This run uses the IHP SG13G2 PDK with a modified .lib file. The gates' delay, capacitance and power values were changed, so the results differ from those of the original IHP SG13G2. The other PDK files (.lef, .gds, wire RC) are unchanged.

$ cat config.mk
export PLATFORM = ihp-sg13g2
export DESIGN_NAME = fde_sequencer
export DESIGN_NICKNAME = d
export VERILOG_FILES = /design/src/rtl/fde_pkg.sv /design/src/rtl/fde_decode.sv /design/src/rtl/fde_sequencer.sv
export SDC_FILE = /design/constraint.sdc
export NUM_CORES = 1
export LEC_CHECK = 0
export ABC_AREA = 1
export BUFFER_PORTS_ARGS = -buffer_cell sg13g2_buf_2
export CAP_MARGIN = 20
export CORE_MARGIN = 25
export CORE_UTILIZATION = 48
export CTS_CLUSTER_DIAMETER = 120
export DETAILED_ROUTE_END_ITERATION = 7
export GPL_TIMING_DRIVEN = 0
export HOLD_SLACK_MARGIN = 0.05
export LIB_FILES = /design/modified/sg13g2_stdcell_typ_1p20V_25C.lib
export PLACE_DENSITY = 0.75
export SYNTH_ARGS = -nofsm -noshare
export SYNTH_HDL_FRONTEND = slang
export SYNTH_SLANG_ARGS = --single-unit
$ cat constraint.sdc
create_clock -name i_clk -period 1.8 [get_ports i_clk]
set_input_delay 0 -clock i_clk [delete_from_list [all_inputs] [get_ports i_clk]]
set_output_delay 0 -clock i_clk [all_outputs]
set_load 0.01 [all_outputs]
$ cat src/rtl/fde_pkg.sv
// Shared definitions for the fetch-decode-execute sequencer: opcodes,
// FSM state encoding and instruction field offsets.
package fde_pkg;

    localparam logic [3:0] OP_NOP       = 4'd0;
    localparam logic [3:0] OP_ALU_FIRST = 4'd1;
    localparam logic [3:0] OP_ALU_LAST  = 4'd11;
    localparam logic [3:0] OP_LDI       = 4'd12;
    localparam logic [3:0] OP_JMP       = 4'd13;
    localparam logic [3:0] OP_RSVD      = 4'd14;
    localparam logic [3:0] OP_HALT      = 4'd15;

    localparam int OPC_LSB  = 12;
    localparam int DST_LSB  = 8;
    localparam int SRC1_LSB = 4;
    localparam int SRC2_LSB = 0;
    localparam int IMM_LSB  = 0;

    typedef enum logic [2:0] {
        ST_IDLE      = 3'd0,
        ST_FETCH     = 3'd1,
        ST_DECODE    = 3'd2,
        ST_EXECUTE   = 3'd3,
        ST_WRITEBACK = 3'd4,
        ST_HALT      = 3'd5
    } state_e;

endpackage

$ cat src/rtl/fde_decode.sv
// Combinational opcode classifier used by the sequencer.
module fde_decode
    import fde_pkg::*;
(
    input  logic [3:0] i_opcode,
    output logic       o_is_alu,
    output logic       o_is_ldi,
    output logic       o_is_jmp,
    output logic       o_is_halt,
    output logic       o_writes_reg
);

    assign o_is_alu     = (i_opcode >= OP_ALU_FIRST) && (i_opcode <= OP_ALU_LAST);
    assign o_is_ldi     = (i_opcode == OP_LDI);
    assign o_is_jmp     = (i_opcode == OP_JMP);
    assign o_is_halt    = (i_opcode == OP_HALT);
    assign o_writes_reg = o_is_alu || o_is_ldi;

endmodule

$ cat src/rtl/fde_sequencer.sv
// Control FSM of the 8-bit fetch-decode-execute CPU, one instruction in flight.
// Optional FDE_SINGLE_STEP_EN adds i_step: one instruction per step, then back to IDLE.
module fde_sequencer
    import fde_pkg::*;
#(
    parameter int PC_W   = 8,
    parameter int DATA_W = 8,
    parameter int CNT_W  = 16
) (
    input  logic              i_clk,
    input  logic              i_reset,
    input  logic              i_run,
`ifdef FDE_SINGLE_STEP_EN
    input  logic              i_step,
`endif
    output logic              o_imem_req,
    output logic [PC_W-1:0]   o_imem_addr,
    input  logic              i_imem_ack,
    input  logic [15:0]       i_imem_data,
    output logic [3:0]        o_read_reg1,
    output logic [3:0]        o_read_reg2,
    output logic [3:0]        o_alu_op,
    input  logic [DATA_W-1:0] i_alu_result,
    output logic              o_write_en,
    output logic [3:0]        o_write_reg,
    output logic [DATA_W-1:0] o_write_data,
    output logic              o_halted,
    output logic [CNT_W-1:0]  o_retired,
    output logic [2:0]        o_dbg_state
);

    state_e            state_q, state_d;
    logic [PC_W-1:0]   pc_q, pc_d;
    logic [15:0]       ir_q, ir_d;
    logic [DATA_W-1:0] result_q, result_d;
    logic [CNT_W-1:0]  retired_q, retired_d;

    logic is_alu, is_ldi, is_jmp, is_halt, writes_reg;
    logic start_ok;

    fde_decode u_decode (
        .i_opcode     (ir_q[OPC_LSB +: 4]),
        .o_is_alu     (is_alu),
        .o_is_ldi     (is_ldi),
        .o_is_jmp     (is_jmp),
        .o_is_halt    (is_halt),
        .o_writes_reg (writes_reg)
    );

`ifdef FDE_SINGLE_STEP_EN
    assign start_ok = i_run && i_step;
`else
    assign start_ok = i_run;
`endif

    always_ff @(posedge i_clk) begin
        if (i_reset) begin
            state_q   <= ST_IDLE;
            pc_q      <= '0;
            ir_q      <= '0;
            result_q  <= '0;
            retired_q <= '0;
        end else begin
            state_q   <= state_d;
            pc_q      <= pc_d;
            ir_q      <= ir_d;
            result_q  <= result_d;
            retired_q <= retired_d;
        end
    end

    always_comb begin
        state_d      = state_q;
        pc_d         = pc_q;
        ir_d         = ir_q;
        result_d     = result_q;
        retired_d    = retired_q;
        o_imem_req   = 1'b0;
        o_read_reg1  = 4'd0;
        o_read_reg2  = 4'd0;
        o_alu_op     = 4'd0;
        o_write_en   = 1'b0;
        o_write_reg  = 4'd0;
        o_write_data = '0;

        case (state_q)
            ST_IDLE: begin
                if (start_ok) state_d = ST_FETCH;
            end
            ST_FETCH: begin
                o_imem_req = 1'b1;
                if (i_imem_ack) begin
                    ir_d    = i_imem_data;
                    state_d = ST_DECODE;
                end
            end
            ST_DECODE: begin
                o_read_reg1 = ir_q[SRC1_LSB +: 4];
                o_read_reg2 = ir_q[SRC2_LSB +: 4];
                state_d     = ST_EXECUTE;
            end
            ST_EXECUTE: begin
                // Read addresses stay up so the registered file output remains valid for the ALU.
                o_read_reg1 = ir_q[SRC1_LSB +: 4];
                o_read_reg2 = ir_q[SRC2_LSB +: 4];
                o_alu_op    = ir_q[OPC_LSB +: 4];
                if (is_alu)      result_d = i_alu_result;
                else if (is_ldi) result_d = DATA_W'(ir_q[IMM_LSB +: 8]);
                state_d = ST_WRITEBACK;
            end
            ST_WRITEBACK: begin
                o_write_en   = writes_reg && (ir_q[DST_LSB +: 4] != 4'd0);
                o_write_reg  = ir_q[DST_LSB +: 4];
                o_write_data = result_q;
                pc_d         = is_jmp ? PC_W'(ir_q[IMM_LSB +: 8]) : pc_q + PC_W'(1);
                retired_d    = retired_q + CNT_W'(1);
`ifdef FDE_SINGLE_STEP_EN
                state_d = is_halt ? ST_HALT : ST_IDLE;
`else
                if (is_halt)    state_d = ST_HALT;
                else if (i_run) state_d = ST_FETCH;
                else            state_d = ST_IDLE;
`endif
            end
            ST_HALT: begin
                state_d = ST_HALT;
            end
            default: begin
                state_d = ST_IDLE;
            end
        endcase
    end

    assign o_imem_addr = pc_q;
    assign o_halted    = (state_q == ST_HALT);
    assign o_retired   = retired_q;
    assign o_dbg_state = state_q;

endmodule
$ cat ihp-sg13g2_excerpts/config.mk
# Excerpt of ihp-sg13g2/config.mk
# The design's config.mk overrides what is set with ?=.
export DONT_USE_CELLS += \
sg13g2_lgcp_1 \
sg13g2_sighold \
sg13g2_slgcp_1 \
sg13g2_dfrbp_2
export IO_PLACER_V ?= Metal2
export IO_PLACER_H ?= Metal3
export MIN_ROUTING_LAYER    ?= Metal2
export MAX_ROUTING_LAYER    ?= Metal5
$ cat ihp-sg13g2_excerpts/tech.lef
# Excerpt of ihp-sg13g2/lef/sg13g2_tech.lef
LAYER Metal2
  TYPE ROUTING ;
  DIRECTION VERTICAL ;
  PITCH 0.48 ;
  WIDTH 0.20 ;
END Metal2
LAYER Metal3
  TYPE ROUTING ;
  DIRECTION HORIZONTAL ;
  PITCH 0.42 ;
  WIDTH 0.20 ;
END Metal3
LAYER Metal4
  TYPE ROUTING ;
  DIRECTION VERTICAL ;
  PITCH 0.48 ;
  WIDTH 0.20 ;
END Metal4
LAYER Metal5
  TYPE ROUTING ;
  DIRECTION HORIZONTAL ;
  PITCH 0.42 ;
  WIDTH 0.20 ;
END Metal5
# Excerpt of ihp-sg13g2/lef/sg13g2_stdcell.lef
SITE CoreSite
  CLASS CORE ;
  SIZE 0.48 BY 3.78 ;
END CoreSite
$ cat ihp-sg13g2_excerpts/setRC.tcl
# Excerpt of ihp-sg13g2/setRC.tcl
# Resistance in kohm and capacitance in pF, per um of wire. Final timing uses extracted values instead.
set_layer_rc -layer Metal2 -resistance 2.53519E-03 -capacitance 1.69121E-04
set_layer_rc -layer Metal3 -resistance 1.54329E-03 -capacitance 1.82832E-04
set_layer_rc -layer Metal4 -resistance 6.31424E-04 -capacitance 1.66454E-04
set_layer_rc -layer Metal5 -resistance 6.84051E-04 -capacitance 8.57431E-05
set_wire_rc -signal -resistance 2.07259E-03 -capacitance 1.73072E-04
set_wire_rc -clock -resistance 2.48603E-03 -capacitance 1.44812E-04
$ cat ihp-sg13g2_excerpts/modified/cells.lib
/* modified .lib (not the original values) */
/* Excerpt of the modified library that the flow read. Cells: for some kinds of gate, the type with
   the most instances after synthesis of run 1. It also covers part of the worst setup path after
   synthesis of run 1. Delay tables are given for some arcs of that path, cut to the rows and
   columns near its slews and loads. Further tables are examples, with their first few index points
   only. Other cells, attributes and tables are omitted. */
/* /design/modified/sg13g2_stdcell_typ_1p20V_25C.lib (modified) */
library (sg13g2_stdcell_typ_1p20V_25C) {
  delay_model : table_lookup;
  capacitive_load_unit (1,pf);
  leakage_power_unit : "1pW";
  time_unit : "1ns";
  voltage_unit : "1V";
  nom_voltage : 1.2;
  power_lut_template (POWER_7x7ds1) {
    variable_1 : input_transition_time;
    variable_2 : total_output_net_capacitance;
  }
  lu_table_template (TIMING_DELAY_7x7ds1) {
    variable_1 : input_net_transition;
    variable_2 : total_output_net_capacitance;
  }
  power_lut_template (passive_POWER_7x1ds1) {
    variable_1 : input_transition_time;
  }
  cell (sg13g2_a21oi_1) {
    area : 9.072;
    cell_leakage_power : 241.546;
    pin (Y) {
      direction : "output";
      function : "!((A1*A2)+B1)";
      max_capacitance : 0.3;
      timing () {
        related_pin : "A1";
        timing_sense : negative_unate;
        timing_type : combinational;
        cell_rise (TIMING_DELAY_7x7ds1) {
          index_1 ("0.0186, 0.0966, 0.174");
          index_2 ("0.001, 0.0234");
          values ( \
            "0.0436265, 0.166194", \
            "0.0675625, 0.196381", \
            "0.080665, 0.22176" \
          );
        }
      }
      internal_power () {
        related_pin : "B1";
        rise_power (POWER_7x7ds1) {
          index_1 ("0.0186, 0.0966");
          index_2 ("0.001, 0.0234, 0.039");
          values ( \
            "0.00110239, 0.00132234, 0.00130205", \
            "0.00107317, 0.00120001, 0.00122361" \
          );
        }
      }
    }
    pin (A1) {
      direction : "input";
      capacitance : 0.00256183;
    }
    pin (A2) {
      direction : "input";
      capacitance : 0.00259207;
    }
    pin (B1) {
      direction : "input";
      capacitance : 0.00244655;
    }
  }
  cell (sg13g2_and2_1) {
    area : 9.072;
    cell_leakage_power : 251.826;
    pin (X) {
      direction : "output";
      function : "(A*B)";
      max_capacitance : 0.3;
      timing () {
        related_pin : "A";
        timing_sense : positive_unate;
        timing_type : combinational;
        cell_rise (TIMING_DELAY_7x7ds1) {
          index_1 ("0.0186, 0.0966");
          index_2 ("0.001, 0.0234");
          values ( \
            "0.0729272, 0.14859", \
            "0.108336, 0.18507" \
          );
        }
      }
    }
    pin (A) {
      direction : "input";
      capacitance : 0.00251713;
    }
    pin (B) {
      direction : "input";
      capacitance : 0.00251076;
    }
  }
  cell (sg13g2_buf_1) {
    area : 7.2576;
    cell_leakage_power : 157.753;
    pin (X) {
      direction : "output";
      function : "A";
      max_capacitance : 0.3;
      timing () {
        related_pin : "A";
        timing_sense : positive_unate;
        timing_type : combinational;
        cell_rise (TIMING_DELAY_7x7ds1) {
          index_1 ("0.0186, 0.0966");
          index_2 ("0.001, 0.0234, 0.039");
          values ( \
            "0.0402577, 0.0934052, 0.128702", \
            "0.0672092, 0.120875, 0.156229" \
          );
        }
      }
    }
    pin (A) {
      direction : "input";
      capacitance : 0.0028066;
    }
  }
  cell (sg13g2_dfrbpq_1) {
    area : 48.9888;
    cell_leakage_power : 765.774;
    pin (Q) {
      direction : "output";
      function : "IQ";
      max_capacitance : 0.3;
      timing () {
        related_pin : "CLK";
        timing_sense : non_unate;
        timing_type : rising_edge;
        cell_rise (TIMING_DELAY_7x7ds1) {
          index_1 ("0.0186, 0.0966, 0.174");
          index_2 ("0.0234, 0.039");
          values ( \
            "0.217125, 0.259575", \
            "0.254508, 0.297071", \
            "0.279545, 0.322098" \
          );
        }
      }
    }
    pin (CLK) {
      direction : "input";
      capacitance : 0.0034344;
      internal_power () {
        rise_power (passive_POWER_7x1ds1) {
          index_1 ("0.0186, 0.0966");
          values ( \
            "0.00651761, 0.00628969" \
          );
        }
      }
    }
    pin (D) {
      direction : "input";
      capacitance : 0.00176033;
    }
    pin (RESET_B) {
      direction : "input";
      capacitance : 0.00630746;
    }
    ff (IQ,IQN) {
      clear : "RESET_B'";
      clocked_on : "CLK";
      next_state : "D";
    }
  }
  cell (sg13g2_inv_1) {
    area : 5.4432;
    cell_leakage_power : 108.996;
    pin (Y) {
      direction : "output";
      function : "!(A)";
      max_capacitance : 0.3;
      timing () {
        related_pin : "A";
        timing_sense : negative_unate;
        timing_type : combinational;
        cell_rise (TIMING_DELAY_7x7ds1) {
          index_1 ("0.0186, 0.0966, 0.174");
          index_2 ("0.001, 0.0234");
          values ( \
            "0.0180969, 0.0747093", \
            "0.0350534, 0.112094", \
            "0.0435242, 0.141706" \
          );
        }
      }
      internal_power () {
        related_pin : "A";
        rise_power (POWER_7x7ds1) {
          index_1 ("0.0186, 0.0966");
          index_2 ("0.001, 0.0234");
          values ( \
            "0.00115396, 0.00148392", \
            "0.00115362, 0.00130025" \
          );
        }
      }
    }
    pin (A) {
      direction : "input";
      capacitance : 0.00361299;
    }
  }
  cell (sg13g2_inv_2) {
    area : 7.2576;
    pin (Y) {
      direction : "output";
      function : "!(A)";
      max_capacitance : 0.6;
      timing () {
        related_pin : "A";
        timing_sense : negative_unate;
        timing_type : combinational;
        cell_rise (TIMING_DELAY_7x7ds1) {
          index_1 ("0.0186, 0.0966");
          index_2 ("0.001, 0.0468");
          values ( \
            "0.015736, 0.0741858", \
            "0.0296239, 0.11151" \
          );
        }
      }
    }
    pin (A) {
      direction : "input";
      capacitance : 0.00715035;
    }
  }
  cell (sg13g2_nand2_1) {
    area : 7.2576;
    cell_leakage_power : 201.489;
    pin (Y) {
      direction : "output";
      function : "!(A*B)";
      max_capacitance : 0.3;
    }
    pin (A) {
      direction : "input";
      capacitance : 0.00277049;
    }
    pin (B) {
      direction : "input";
      capacitance : 0.002859;
    }
  }
  cell (sg13g2_nand4_1) {
    area : 10.8864;
    pin (Y) {
      direction : "output";
      function : "!(A*B*C*D)";
      max_capacitance : 0.3;
      timing () {
        related_pin : "A";
        timing_sense : negative_unate;
        timing_type : combinational;
        cell_fall (TIMING_DELAY_7x7ds1) {
          index_1 ("0.0966, 0.174, 0.3294");
          index_2 ("0.001, 0.0234");
          values ( \
            "0.10577, 0.342266", \
            "0.129163, 0.384486", \
            "0.162643, 0.460786" \
          );
        }
      }
    }
    pin (A) {
      direction : "input";
      capacitance : 0.00275619;
    }
    pin (B) {
      direction : "input";
      capacitance : 0.00288993;
    }
    pin (C) {
      direction : "input";
      capacitance : 0.00290791;
    }
    pin (D) {
      direction : "input";
      capacitance : 0.00287937;
    }
  }
  cell (sg13g2_nor2_1) {
    area : 7.2576;
    cell_leakage_power : 201.504;
    pin (Y) {
      direction : "output";
      function : "!(A+B)";
      max_capacitance : 0.3;
    }
    pin (A) {
      direction : "input";
      capacitance : 0.00389207;
    }
    pin (B) {
      direction : "input";
      capacitance : 0.0037364;
    }
  }
  cell (sg13g2_nor2b_2) {
    area : 12.7008;
    pin (Y) {
      direction : "output";
      function : "!(A+!B_N)";
      max_capacitance : 0.6;
      timing () {
        related_pin : "A";
        timing_sense : negative_unate;
        timing_type : combinational;
        cell_rise (TIMING_DELAY_7x7ds1) {
          index_1 ("0.174, 0.3294");
          index_2 ("0.001, 0.0468");
          values ( \
            "0.0863845, 0.330151", \
            "0.106612, 0.41113" \
          );
        }
      }
    }
    pin (A) {
      direction : "input";
      capacitance : 0.00725971;
    }
    pin (B_N) {
      direction : "input";
      capacitance : 0.003431;
    }
  }
  cell (sg13g2_o21ai_1) {
    area : 9.072;
    cell_leakage_power : 282.407;
    pin (Y) {
      direction : "output";
      function : "!((A1+A2)*B1)";
      max_capacitance : 0.3;
      timing () {
        related_pin : "A1";
        timing_sense : negative_unate;
        timing_type : combinational;
        cell_rise (TIMING_DELAY_7x7ds1) {
          index_1 ("0.0186, 0.0966");
          index_2 ("0.001, 0.0234, 0.039");
          values ( \
            "0.0541416, 0.181138, 0.268097", \
            "0.0772321, 0.207386, 0.294574" \
          );
        }
      }
    }
    pin (A1) {
      direction : "input";
      capacitance : 0.00380985;
    }
    pin (A2) {
      direction : "input";
      capacitance : 0.00377488;
    }
    pin (B1) {
      direction : "input";
      capacitance : 0.00362688;
    }
  }
  cell (sg13g2_tiehi) {
    area : 7.2576;
    cell_leakage_power : 138.197;
    pin (L_HI) {
      direction : "output";
      function : "1";
    }
  }
}
The following results are with the modified .lib, not the original.
# Cells and area after synthesis of run 1, for the excerpt's cell types
# cell count total_area_um2
set synth_cells_by_type {}
lappend synth_cells_by_type {inv_1 63 342.9}
lappend synth_cells_by_type {dfrbpq_1 51 2498.4}
lappend synth_cells_by_type {a21oi_1 47 426.4}
lappend synth_cells_by_type {nand2_1 44 319.3}
lappend synth_cells_by_type {o21ai_1 34 308.4}
lappend synth_cells_by_type {nor2_1 25 181.4}
lappend synth_cells_by_type {buf_1 11 79.8}
lappend synth_cells_by_type {and2_1 9 81.6}
lappend synth_cells_by_type {nor2b_2 3 38.1}
lappend synth_cells_by_type {nand4_1 3 32.7}
lappend synth_cells_by_type {inv_2 3 21.8}
lappend synth_cells_by_type {tiehi 1 7.3}
lappend synth_cells_by_type {{types not in the excerpt (12)} 38 388.2}
lappend synth_cells_by_type {{all cells} 332 4726.4}

# Slew, load and delay along the worst setup path after synthesis of run 1
# No wires, ideal clock.
dict set report synth_path_start {
  path_type {register -> register}
  launch_clock_arrival_ns 0.0000
}
# cell arc edge_in_out input_transition_ns load_pF arc_delay_ns
set synth_path_arcs {}
lappend synth_path_arcs {dfrbpq_1 {CLK to Q} {rise to rise} 0.0000 0.0235 0.2084}
lappend synth_path_arcs {nand3_1 {C to Y} {rise to fall} 0.1014 0.0098 0.1768}
lappend synth_path_arcs {nor2_2 {B to Y} {fall to rise} 0.1362 0.0134 0.1504}
lappend synth_path_arcs {nand4_1 {A to Y} {rise to fall} 0.1275 0.0106 0.2198}
lappend synth_path_arcs {nor2b_2 {A to Y} {fall to rise} 0.2062 0.0130 0.1577}
lappend synth_path_arcs {nand4_1 {A to Y} {rise to fall} 0.1384 0.0106 0.2242}
lappend synth_path_arcs {nor2b_2 {A to Y} {fall to rise} 0.2082 0.0159 0.1746}
lappend synth_path_arcs {nand2_2 {A to Y} {rise to fall} 0.1545 0.0141 0.1235}
lappend synth_path_arcs {inv_2 {A to Y} {fall to rise} 0.0954 0.0131 0.0510}
lappend synth_path_arcs {nand2_2 {A to Y} {rise to fall} 0.0416 0.0080 0.0639}
lappend synth_path_arcs {nand2b_2 {B to Y} {fall to rise} 0.0512 0.0028 0.0393}
lappend synth_path_arcs {nand3_1 {A to Y} {rise to fall} 0.0328 0.0036 0.0817}
lappend synth_path_arcs {inv_1 {A to Y} {fall to rise} 0.0845 0.0018 0.0349}
dict set report synth_path_end {
  arrival_ns 1.7063
  required_time_ns 1.6848
  setup_slack_ns -0.0216
}

The following results are with the modified .lib, not the original.
==> impl_results.md, run 1 <==
- Cell Area, Synth: 4730 µm²
- Slowest cell on crit path: dfrbpq_2
- Vias: 2,675
- Area Overhead vs Synth: 41.7%
- Seq/Total Area, Yosys: 52.9%
- Antenna-violating nets left: 0
- # port buffers: 81
- Crit Path Class: reg -> reg
- Fmax: 580 MHz
- Core Area: 9300 µm²
- Tightest Pin Transition: 0.276 ns
- Cell Rows: 25
- GPL Wtd Cong: 0.545
- Wirelength per Cell: 21.0 µm
- Clock H-tree levels: 3
- Reg2reg path depth: 14
- CP endpoint kind: register
- Clock sink total: 51
- Final Hold Viols: 0
- Metal3 wire len: 4920 µm
- Max Fanout on Critical Path: 3
- Fin Hold WS: 0.132 ns
- RSZ-0062 raised after global routing: true
- Outcome: completed
- Area of the die: 22,300 µm²
- CTS buffer count: 9
- WP buf/inv: 4
- Total global-route track usage: 7.00%
- Yosys cell types: 24
- Hold-critical path depth: 4
- Critical path depth: 14
- Final setup violation count: 0
- CTS tree: built
- Critical path launch point type: register
- Antenna violations before repair: 0
- Worst vdd ir: 3.21 mV
- Io pins: 82
- DR pass1 iterations: 4
- Clock transition at the registers of the reported paths: 0.04 ns
- Mapped Cells: 332
- First-pass GRT wire length: 17,300 µm
- WL Metal2: 6030 µm
- Delay-heaviest family, CP: simple AND/OR/NAND/NOR gates
- Nets: 563
- Max Buffers Root-to-Sink: 2
- GRT overflow: 0
- Worst EP arrival: 1.79 ns
- DRC: 0
- Largest net degree at the start of global routing: 9
- CTS root buffer: buf_4
- Metal4 WL: 369 µm
- Most frequent standard cell in the layout excluding fill and tap cells: buf_2
- Skew final: 0.00270 ns
- Die span in x: 149 µm
- Drt total wl: 11,300 µm
- Initial Util: 50.8%
- Worst path max stage delay: 0.20 ns
- Clock Latency Late Sink: 0.19 ns
- Setup TNS Final: 0 ns
- Diode count: 0
- WP data required: 1.87 ns
- Vias per cell: 4.97
- Hold Crit Class: in -> reg
- Post-DP HPWL: 8950 µm
- N_taps: 0
- Seq cells post-synth: 51
- Pwr per Cell Area: 243 nW/µm²
- Period utilization: 95.8%
- Static Leak: 416 nW
- Min cycle time layout: 1.72 ns
- Max-fanout violation count: 0
- Chip Height: 149 µm
- Share of layout cells above drive strength 1: 21.2%
- Yosys warning count: 1
- DRT iter0 DRCs: 152
- Slew HR: 89.0%
- Most frequent cells in the layout: buf_2 (85), inv_1 (68), tiehi (51)
- Fin. max-slew vios: 0
- Vias in the first global route: 2,730
- Critical-path cell list: inv_2, nand3_1, buf_2, nor2_2, nand4_1, buf_2, nor2b_2, nand4_1, buf_2, nor2b_2, nand2_2, nor2b_2, nor2_1, nor2_1
- Max cap viols: 0
- Avg Cell Area, Syn: 14.2 µm²
where the power goes:
part	switching [mW]	internal (mW)
Clock	0.285	0.166
Sequential	0.0248	0.936
Combinational	0.132	0.0812
metal layers:
| layer | vias to the layer above | global-route usage (%) | part of all wire [%] |
|---|---|---|---|
| Metal1 | 1461 | - | - |
| Metal2 | 1161 | 17.2 | 53 |
| Metal3 | 53 | 11.0 | 43 |
| Metal4 | 0 | 0.522 | 3.3 |
| Metal5 | - | 0 | 0 |
worst register-to-register path, stage delays in order, from the launching register on:
cell and delay [ns]:
dfrbpq_2 0.20, inv_2 0.03, nand3_1 0.09, buf_2 0.08, nor2_2 0.10, nand4_1 0.16, buf_2 0.10, nor2b_2 0.08
nand4_1 0.13, buf_2 0.10, nor2b_2 0.11, nand2_2 0.13, nor2b_2 0.12, nor2_1 0.08, nor2_1 0.08
cell type report:
cell class                 count  area, µm²
fill                         455       2600
sequential                    51       2510
multi-input combinational    203       1800
timing repair buffer         142       1420
tie                           51        370
inverter                      66        365
clock buffer                   9        131
buffer                        11       79.8
clock inverter                 5       27.2
cell families (layout without fill, tap and decap cells):
logic type / Yosys count / after routing / synth area share, %
simple gates: 115 / 115 / 20.1
compound gates: 88 / 88 / 17.5
buf+inv: 77 / 233 / 9.41
flops: 51 / 51 / 52.9
other cells: 1 / 51 / 0.154
sequential cells by signal, indices dropped and copies added (netlist names):
signal and count:
o_imem_addr 8, ir_q 16, o_retired 16, result_q 8, o_dbg_state 3
repair_timing:
action	CTS	global route
pin swaps	4	7
setup buffers	6	14
endpoints found under the setup margin	11	11
resized for setup	1	12
hold buffers	26	0
hold endpoints to repair	27	0
per-stage QoR:
stage | total power [mW] | cell area (µm²) | worst slack, ns | utilization, % | instances
6_report | 1.63 | 6700 | 0.0751 | 72.0 | 538
5_1_grt | 1.72 | 6700 | -0.145 | 72.0 | 538
4_1_cts | 1.63 | 6560 | -0.0111 | 70.6 | 524
3_5_place_dp | 1.14 | 5930 | -0.287 | 63.8 | 478
3_3_place_gp | 1.12 | 5820 | -0.255 | 62.6 | 463
2_1_floorplan | 1.06 | 5090 | -0.0216 | - | 382
path summary, 6_finish.rpt:
check                 startpoint              to  slack [ns]
setup / recovery  o_dbg_state[1]   o_retired[13]        0.08
hold / removal             i_run  o_dbg_state[0]        0.13
setup reg to reg  o_dbg_state[1]   o_retired[13]        0.08
hold reg to reg         ir_q[11]        ir_q[11]        0.30
synthesized netlist by cell type, drive strengths merged:
cell    instances  share of area [%]
nor3           13                2.5
a21oi          47                9.0
nand4           3               0.69
a22oi           2               0.46
nand3           5               0.96
a21o            2               0.54
nor2b           8                1.8
inv            66                7.7
tiehi           1               0.15
a221oi          3               0.92
and2            9                1.7
dfrbpq         51                 53
nand3b          1               0.27
buf            11                1.7
nor4            1               0.23
nand2          46                7.2
o21ai          34                6.5
nor2           26                4.1
nand2b          3               0.69
(Power assumes the default switching activity.)
==> inputs of run 2 (changes only) <==
--- a/config.mk
+++ b/config.mk
@@ -6,16 +6,16 @@
 export NUM_CORES = 1
 export LEC_CHECK = 0
 export ABC_AREA = 1
-export BUFFER_PORTS_ARGS = -buffer_cell sg13g2_buf_2
 export CAP_MARGIN = 20
 export CORE_MARGIN = 25
-export CORE_UTILIZATION = 48
+export CORE_UTILIZATION = 50
 export CTS_CLUSTER_DIAMETER = 120
 export DETAILED_ROUTE_END_ITERATION = 7
+export DONT_BUFFER_PORTS = 1
 export GPL_TIMING_DRIVEN = 0
 export HOLD_SLACK_MARGIN = 0.05
 export LIB_FILES = /design/modified/sg13g2_stdcell_typ_1p20V_25C.lib
-export PLACE_DENSITY = 0.75
+export PLACE_DENSITY = 0.67
 export SYNTH_ARGS = -nofsm -noshare
 export SYNTH_HDL_FRONTEND = slang
 export SYNTH_SLANG_ARGS = --single-unit
The following results are with the modified .lib, not the original.
==> impl_results.md, run 2 (same netlist as run 1, synthesis figures left out) <==
- Total global-route track usage: 7.06% (was 7.00%)
- Final setup violation count: 0 (unchanged)
- Most used cell, CP: buf_2
- Psw: 0.448 mW (was 0.442 mW)
- Core Area: 9120 µm² (was 9300 µm²)
- Share of layout cells above drive strength 1: 6.83% (was 21.2%)
- Slowest cell on crit path: dfrbpq_2 (unchanged)
- Tightest Pin Transition: 0.505 ns (was 0.276 ns)
- Sw Share: 27.7% (was 27.2%)
- First-pass GRT wire length: 16,600 µm (was 17,300 µm)
- Max Fanout on Critical Path: 5 (was 3)
- Final worst slack: 0.0126 ns (was 0.0751 ns)
- CTS root buffer: buf_4 (unchanged)
- Antenna-violating nets left: 0 (unchanged)
- Dpl cells: 397 (was 478)
- Drt total wl: 11,300 µm (about the same)
- Pwr per Cell Area: 271 nW/µm² (was 243 nW/µm²)
- Fillers: 504 (was 455)
- Outcome: completed (unchanged)
- Clock transition at the registers of the reported paths: 0.04 ns (about the same)
- Finished Layout Cells: 454 (was 538)
- Max-fanout violation count: 0 (unchanged)
- Reg2reg setup slack: 0.01 ns (was 0.08 ns)
- Max cap viols: 0 (unchanged)
- GRT overflow: 0 (unchanged)
- Most frequent standard cell in the layout excluding fill and tap cells: inv_1 (was buf_2)
- Chip Height: 147 µm (was 149 µm)
- Die span in x: 147 µm (was 149 µm)
- RSZ-0062 raised after global routing: true (unchanged)
- # port buffers: 0 (was 81)
- Critical Path End: o_retired[14] (was o_retired[13])
- Max Buffers Root-to-Sink: 2 (unchanged)
- Clock Power Share: 28.4% (was 27.8%)
- Period utilization: 99.3% (was 95.8%)
- Gate power share: 11.9% (was 13.1%)
- Clock H-tree levels: 3 (unchanged)
- Fin. max-slew vios: 0 (unchanged)
- Diode count: 0 (unchanged)
- Area of the die: 21,700 µm² (was 22,300 µm²)
- WP data required: 1.88 ns (was 1.87 ns)
- CTS buffer count: 9 (unchanged)
- Cell Rows: 25 (unchanged)
- GPL Wtd Cong: 0.534 (was 0.545)
- Crit Reg-Reg Endpoint: o_retired[14] (was o_retired[13])
- Area Overhead vs Synth: 26.1% (was 41.7%)
- Skew final: 0.00394 ns (was 0.00270 ns)
- DRT iter0 DRCs: 131 (was 152)
- Wirelength per Cell: 24.9 µm (was 21.0 µm)
- Largest net degree at the start of global routing: 9 (unchanged)
- Worst vdd ir: 2.75 mV (was 3.21 mV)
- Nets: 479 (was 563)
- Critical path launch point type: register (unchanged)
- CTS tree: built (unchanged)
- Io pins: 82 (unchanged)
- Vias in the first global route: 2,442 (was 2,730)
- Critical-path cell list: inv_2, nand3_1, buf_2, nor2_2, nand4_1, buf_2, nor2b_2, nand4_1, buf_2, nor2b_2, nand2_2, inv_2, nand2_2, nand2b_2, nand3_1, inv_1 (was inv_2, nand3_1, buf_2, nor2_2, nand4_1, buf_2, nor2b_2, nand4_1, buf_2, nor2b_2, nand2_2, nor2b_2, nor2_1, nor2_1)
- Vias per cell: 5.31 (was 4.97)
- Internal power: 1.17 mW (was 1.18 mW)
- Most frequent cells in the layout: inv_1 (68), tiehi (51), a21oi_1 (47) (was buf_2 (85), inv_1 (68), tiehi (51))
- CP Launch Point: o_dbg_state[1] (unchanged)
- Antenna violations before repair: 0 (unchanged)
- CP endpoint kind: register (unchanged)
- DP Worst Slack: -0.364 ns (was -0.287 ns)
- Vias: 2,412 (was 2,675)
- DR pass1 iterations: 4 (unchanged)
- Sequential fraction of design power: 59.8% (was 59.1%)
- DRC: 0 (unchanged)
- Reg2reg path depth: 16 (was 14)
- Slew HR: 79.8% (was 89.0%)
- Clock Latency Late Sink: 0.20 ns (was 0.19 ns)
- Clock sink total: 51 (unchanged)
- Hold Crit Class: in -> reg (unchanged)
- Crit Path Class: reg -> reg (unchanged)
- N_taps: 0 (unchanged)
- Initial Util: 51.8% (was 50.8%)
- Static Leak: 471 nW (was 416 nW)
- Post-DP HPWL: 8740 µm (was 8950 µm)
- Worst path max stage delay: 0.23 ns (was 0.20 ns)
- FF-to-FF Start: o_dbg_state[1] (unchanged)
- Min cycle time layout: 1.79 ns (was 1.72 ns)
- Final Hold Viols: 0 (unchanged)
- Worst EP arrival: 1.87 ns (was 1.79 ns)
- Fmax: 559 MHz (was 580 MHz)
run 2: cell types whose count changed in the layout (fill, tap and decap cells not counted):
| cell | before | now |
|---|---|---|
| buf_1 | 42 | 36 |
| buf_2 | 85 | 4 |
| dlygate4sd3_1 | 26 | 29 |
| inv_2 | 3 | 2 |
| inv_4 | 0 | 1 |
| nor2_1 | 22 | 23 |
| nor2_2 | 4 | 3 |
| nor3_1 | 12 | 13 |
| nor3_2 | 1 | 0 |
run 2: cell type report:
type | count | area [µm²] | area share, %
flip-flops and latches | 51 | 2510 | 42.1
multi-input cells | 203 | 1790 | 30.0
repair buffers | 58 | 691 | 11.6
tie cells | 51 | 370 | 6.21
inverters | 66 | 368 | 6.18
clock buffers | 9 | 131 | 2.19
plain buffers | 11 | 79.8 | 1.34
clock inverters | 5 | 27.2 | 0.456
run 2: worst min-delay path by stage:
stage / startpoint / endpoint / slack [ns] / cells after the start
after global routing: i_run / o_dbg_state[0] / 0.09 / 3
after detailed placement: i_imem_data[6] / ir_q[6] / 0.12 / 2
after CTS: i_imem_ack / ir_q[0] / 0.08 / 3
after global placement: i_imem_data[12] / ir_q[12] / 0.12 / 2
final: i_run / o_dbg_state[0] / 0.09 / 3
after floorplan: i_imem_data[0] / ir_q[0] / 0.12 / 2
run 2: critical path, delay by kind of cell (launching register included):
family                 cells  cell delay [ns]
buffers and inverters      6             0.43
DFF                        1             0.23
and+or+nand+nor           10             1.03
run 2: what timing repair did:
| action | in CTS | in global routing |
|---|---|---|
| hold buffers | 28 | 1 |
| setup buffers | 8 | 6 |
| hold endpoints to repair | 31 | 2 |
| pin swaps | 4 | 4 |
| endpoints found under the setup margin | 12 | 8 |
| resized for setup | 5 | 7 |
run 2: stage by stage:
stage                     utilization, %  area, µm²  total power [mW]  hold WS, ns  setup TNS (ns)
after detailed placement            57.0       5200              1.12        0.122           -2.41
final                               65.4       5960              1.62       0.0915               0
after floorplan                        -       5090              1.06        0.119         -0.0216
after global placement              55.8       5090              1.10        0.123           -1.39
after global routing                65.4       5960              1.70       0.0939          -0.694
after CTS                           64.5       5880              1.61       0.0843        -0.00569
run 2: layer usage:
| metal | vias up | wire (µm) | GRT usage (%) |
|---|---|---|---|
| Metal4 | 0 | 373 | 0.233 |
| Metal1 | 1287 | - | - |
| Metal2 | 1074 | 5850 | 17.4 |
| Metal3 | 51 | 5100 | 11.3 |
| Metal5 | - | 0 | 0 |
run 2: power groups by stage:
stage / registers (mW) / clock network, mW / logic (mW)
floorplan: 0.966 / 0 / 0.0972
global placement: 0.975 / 0 / 0.126
detailed placement: 0.975 / 0 / 0.143
CTS: 0.964 / 0.466 / 0.181
global route: 0.969 / 0.515 / 0.213
finish: 0.966 / 0.459 / 0.192
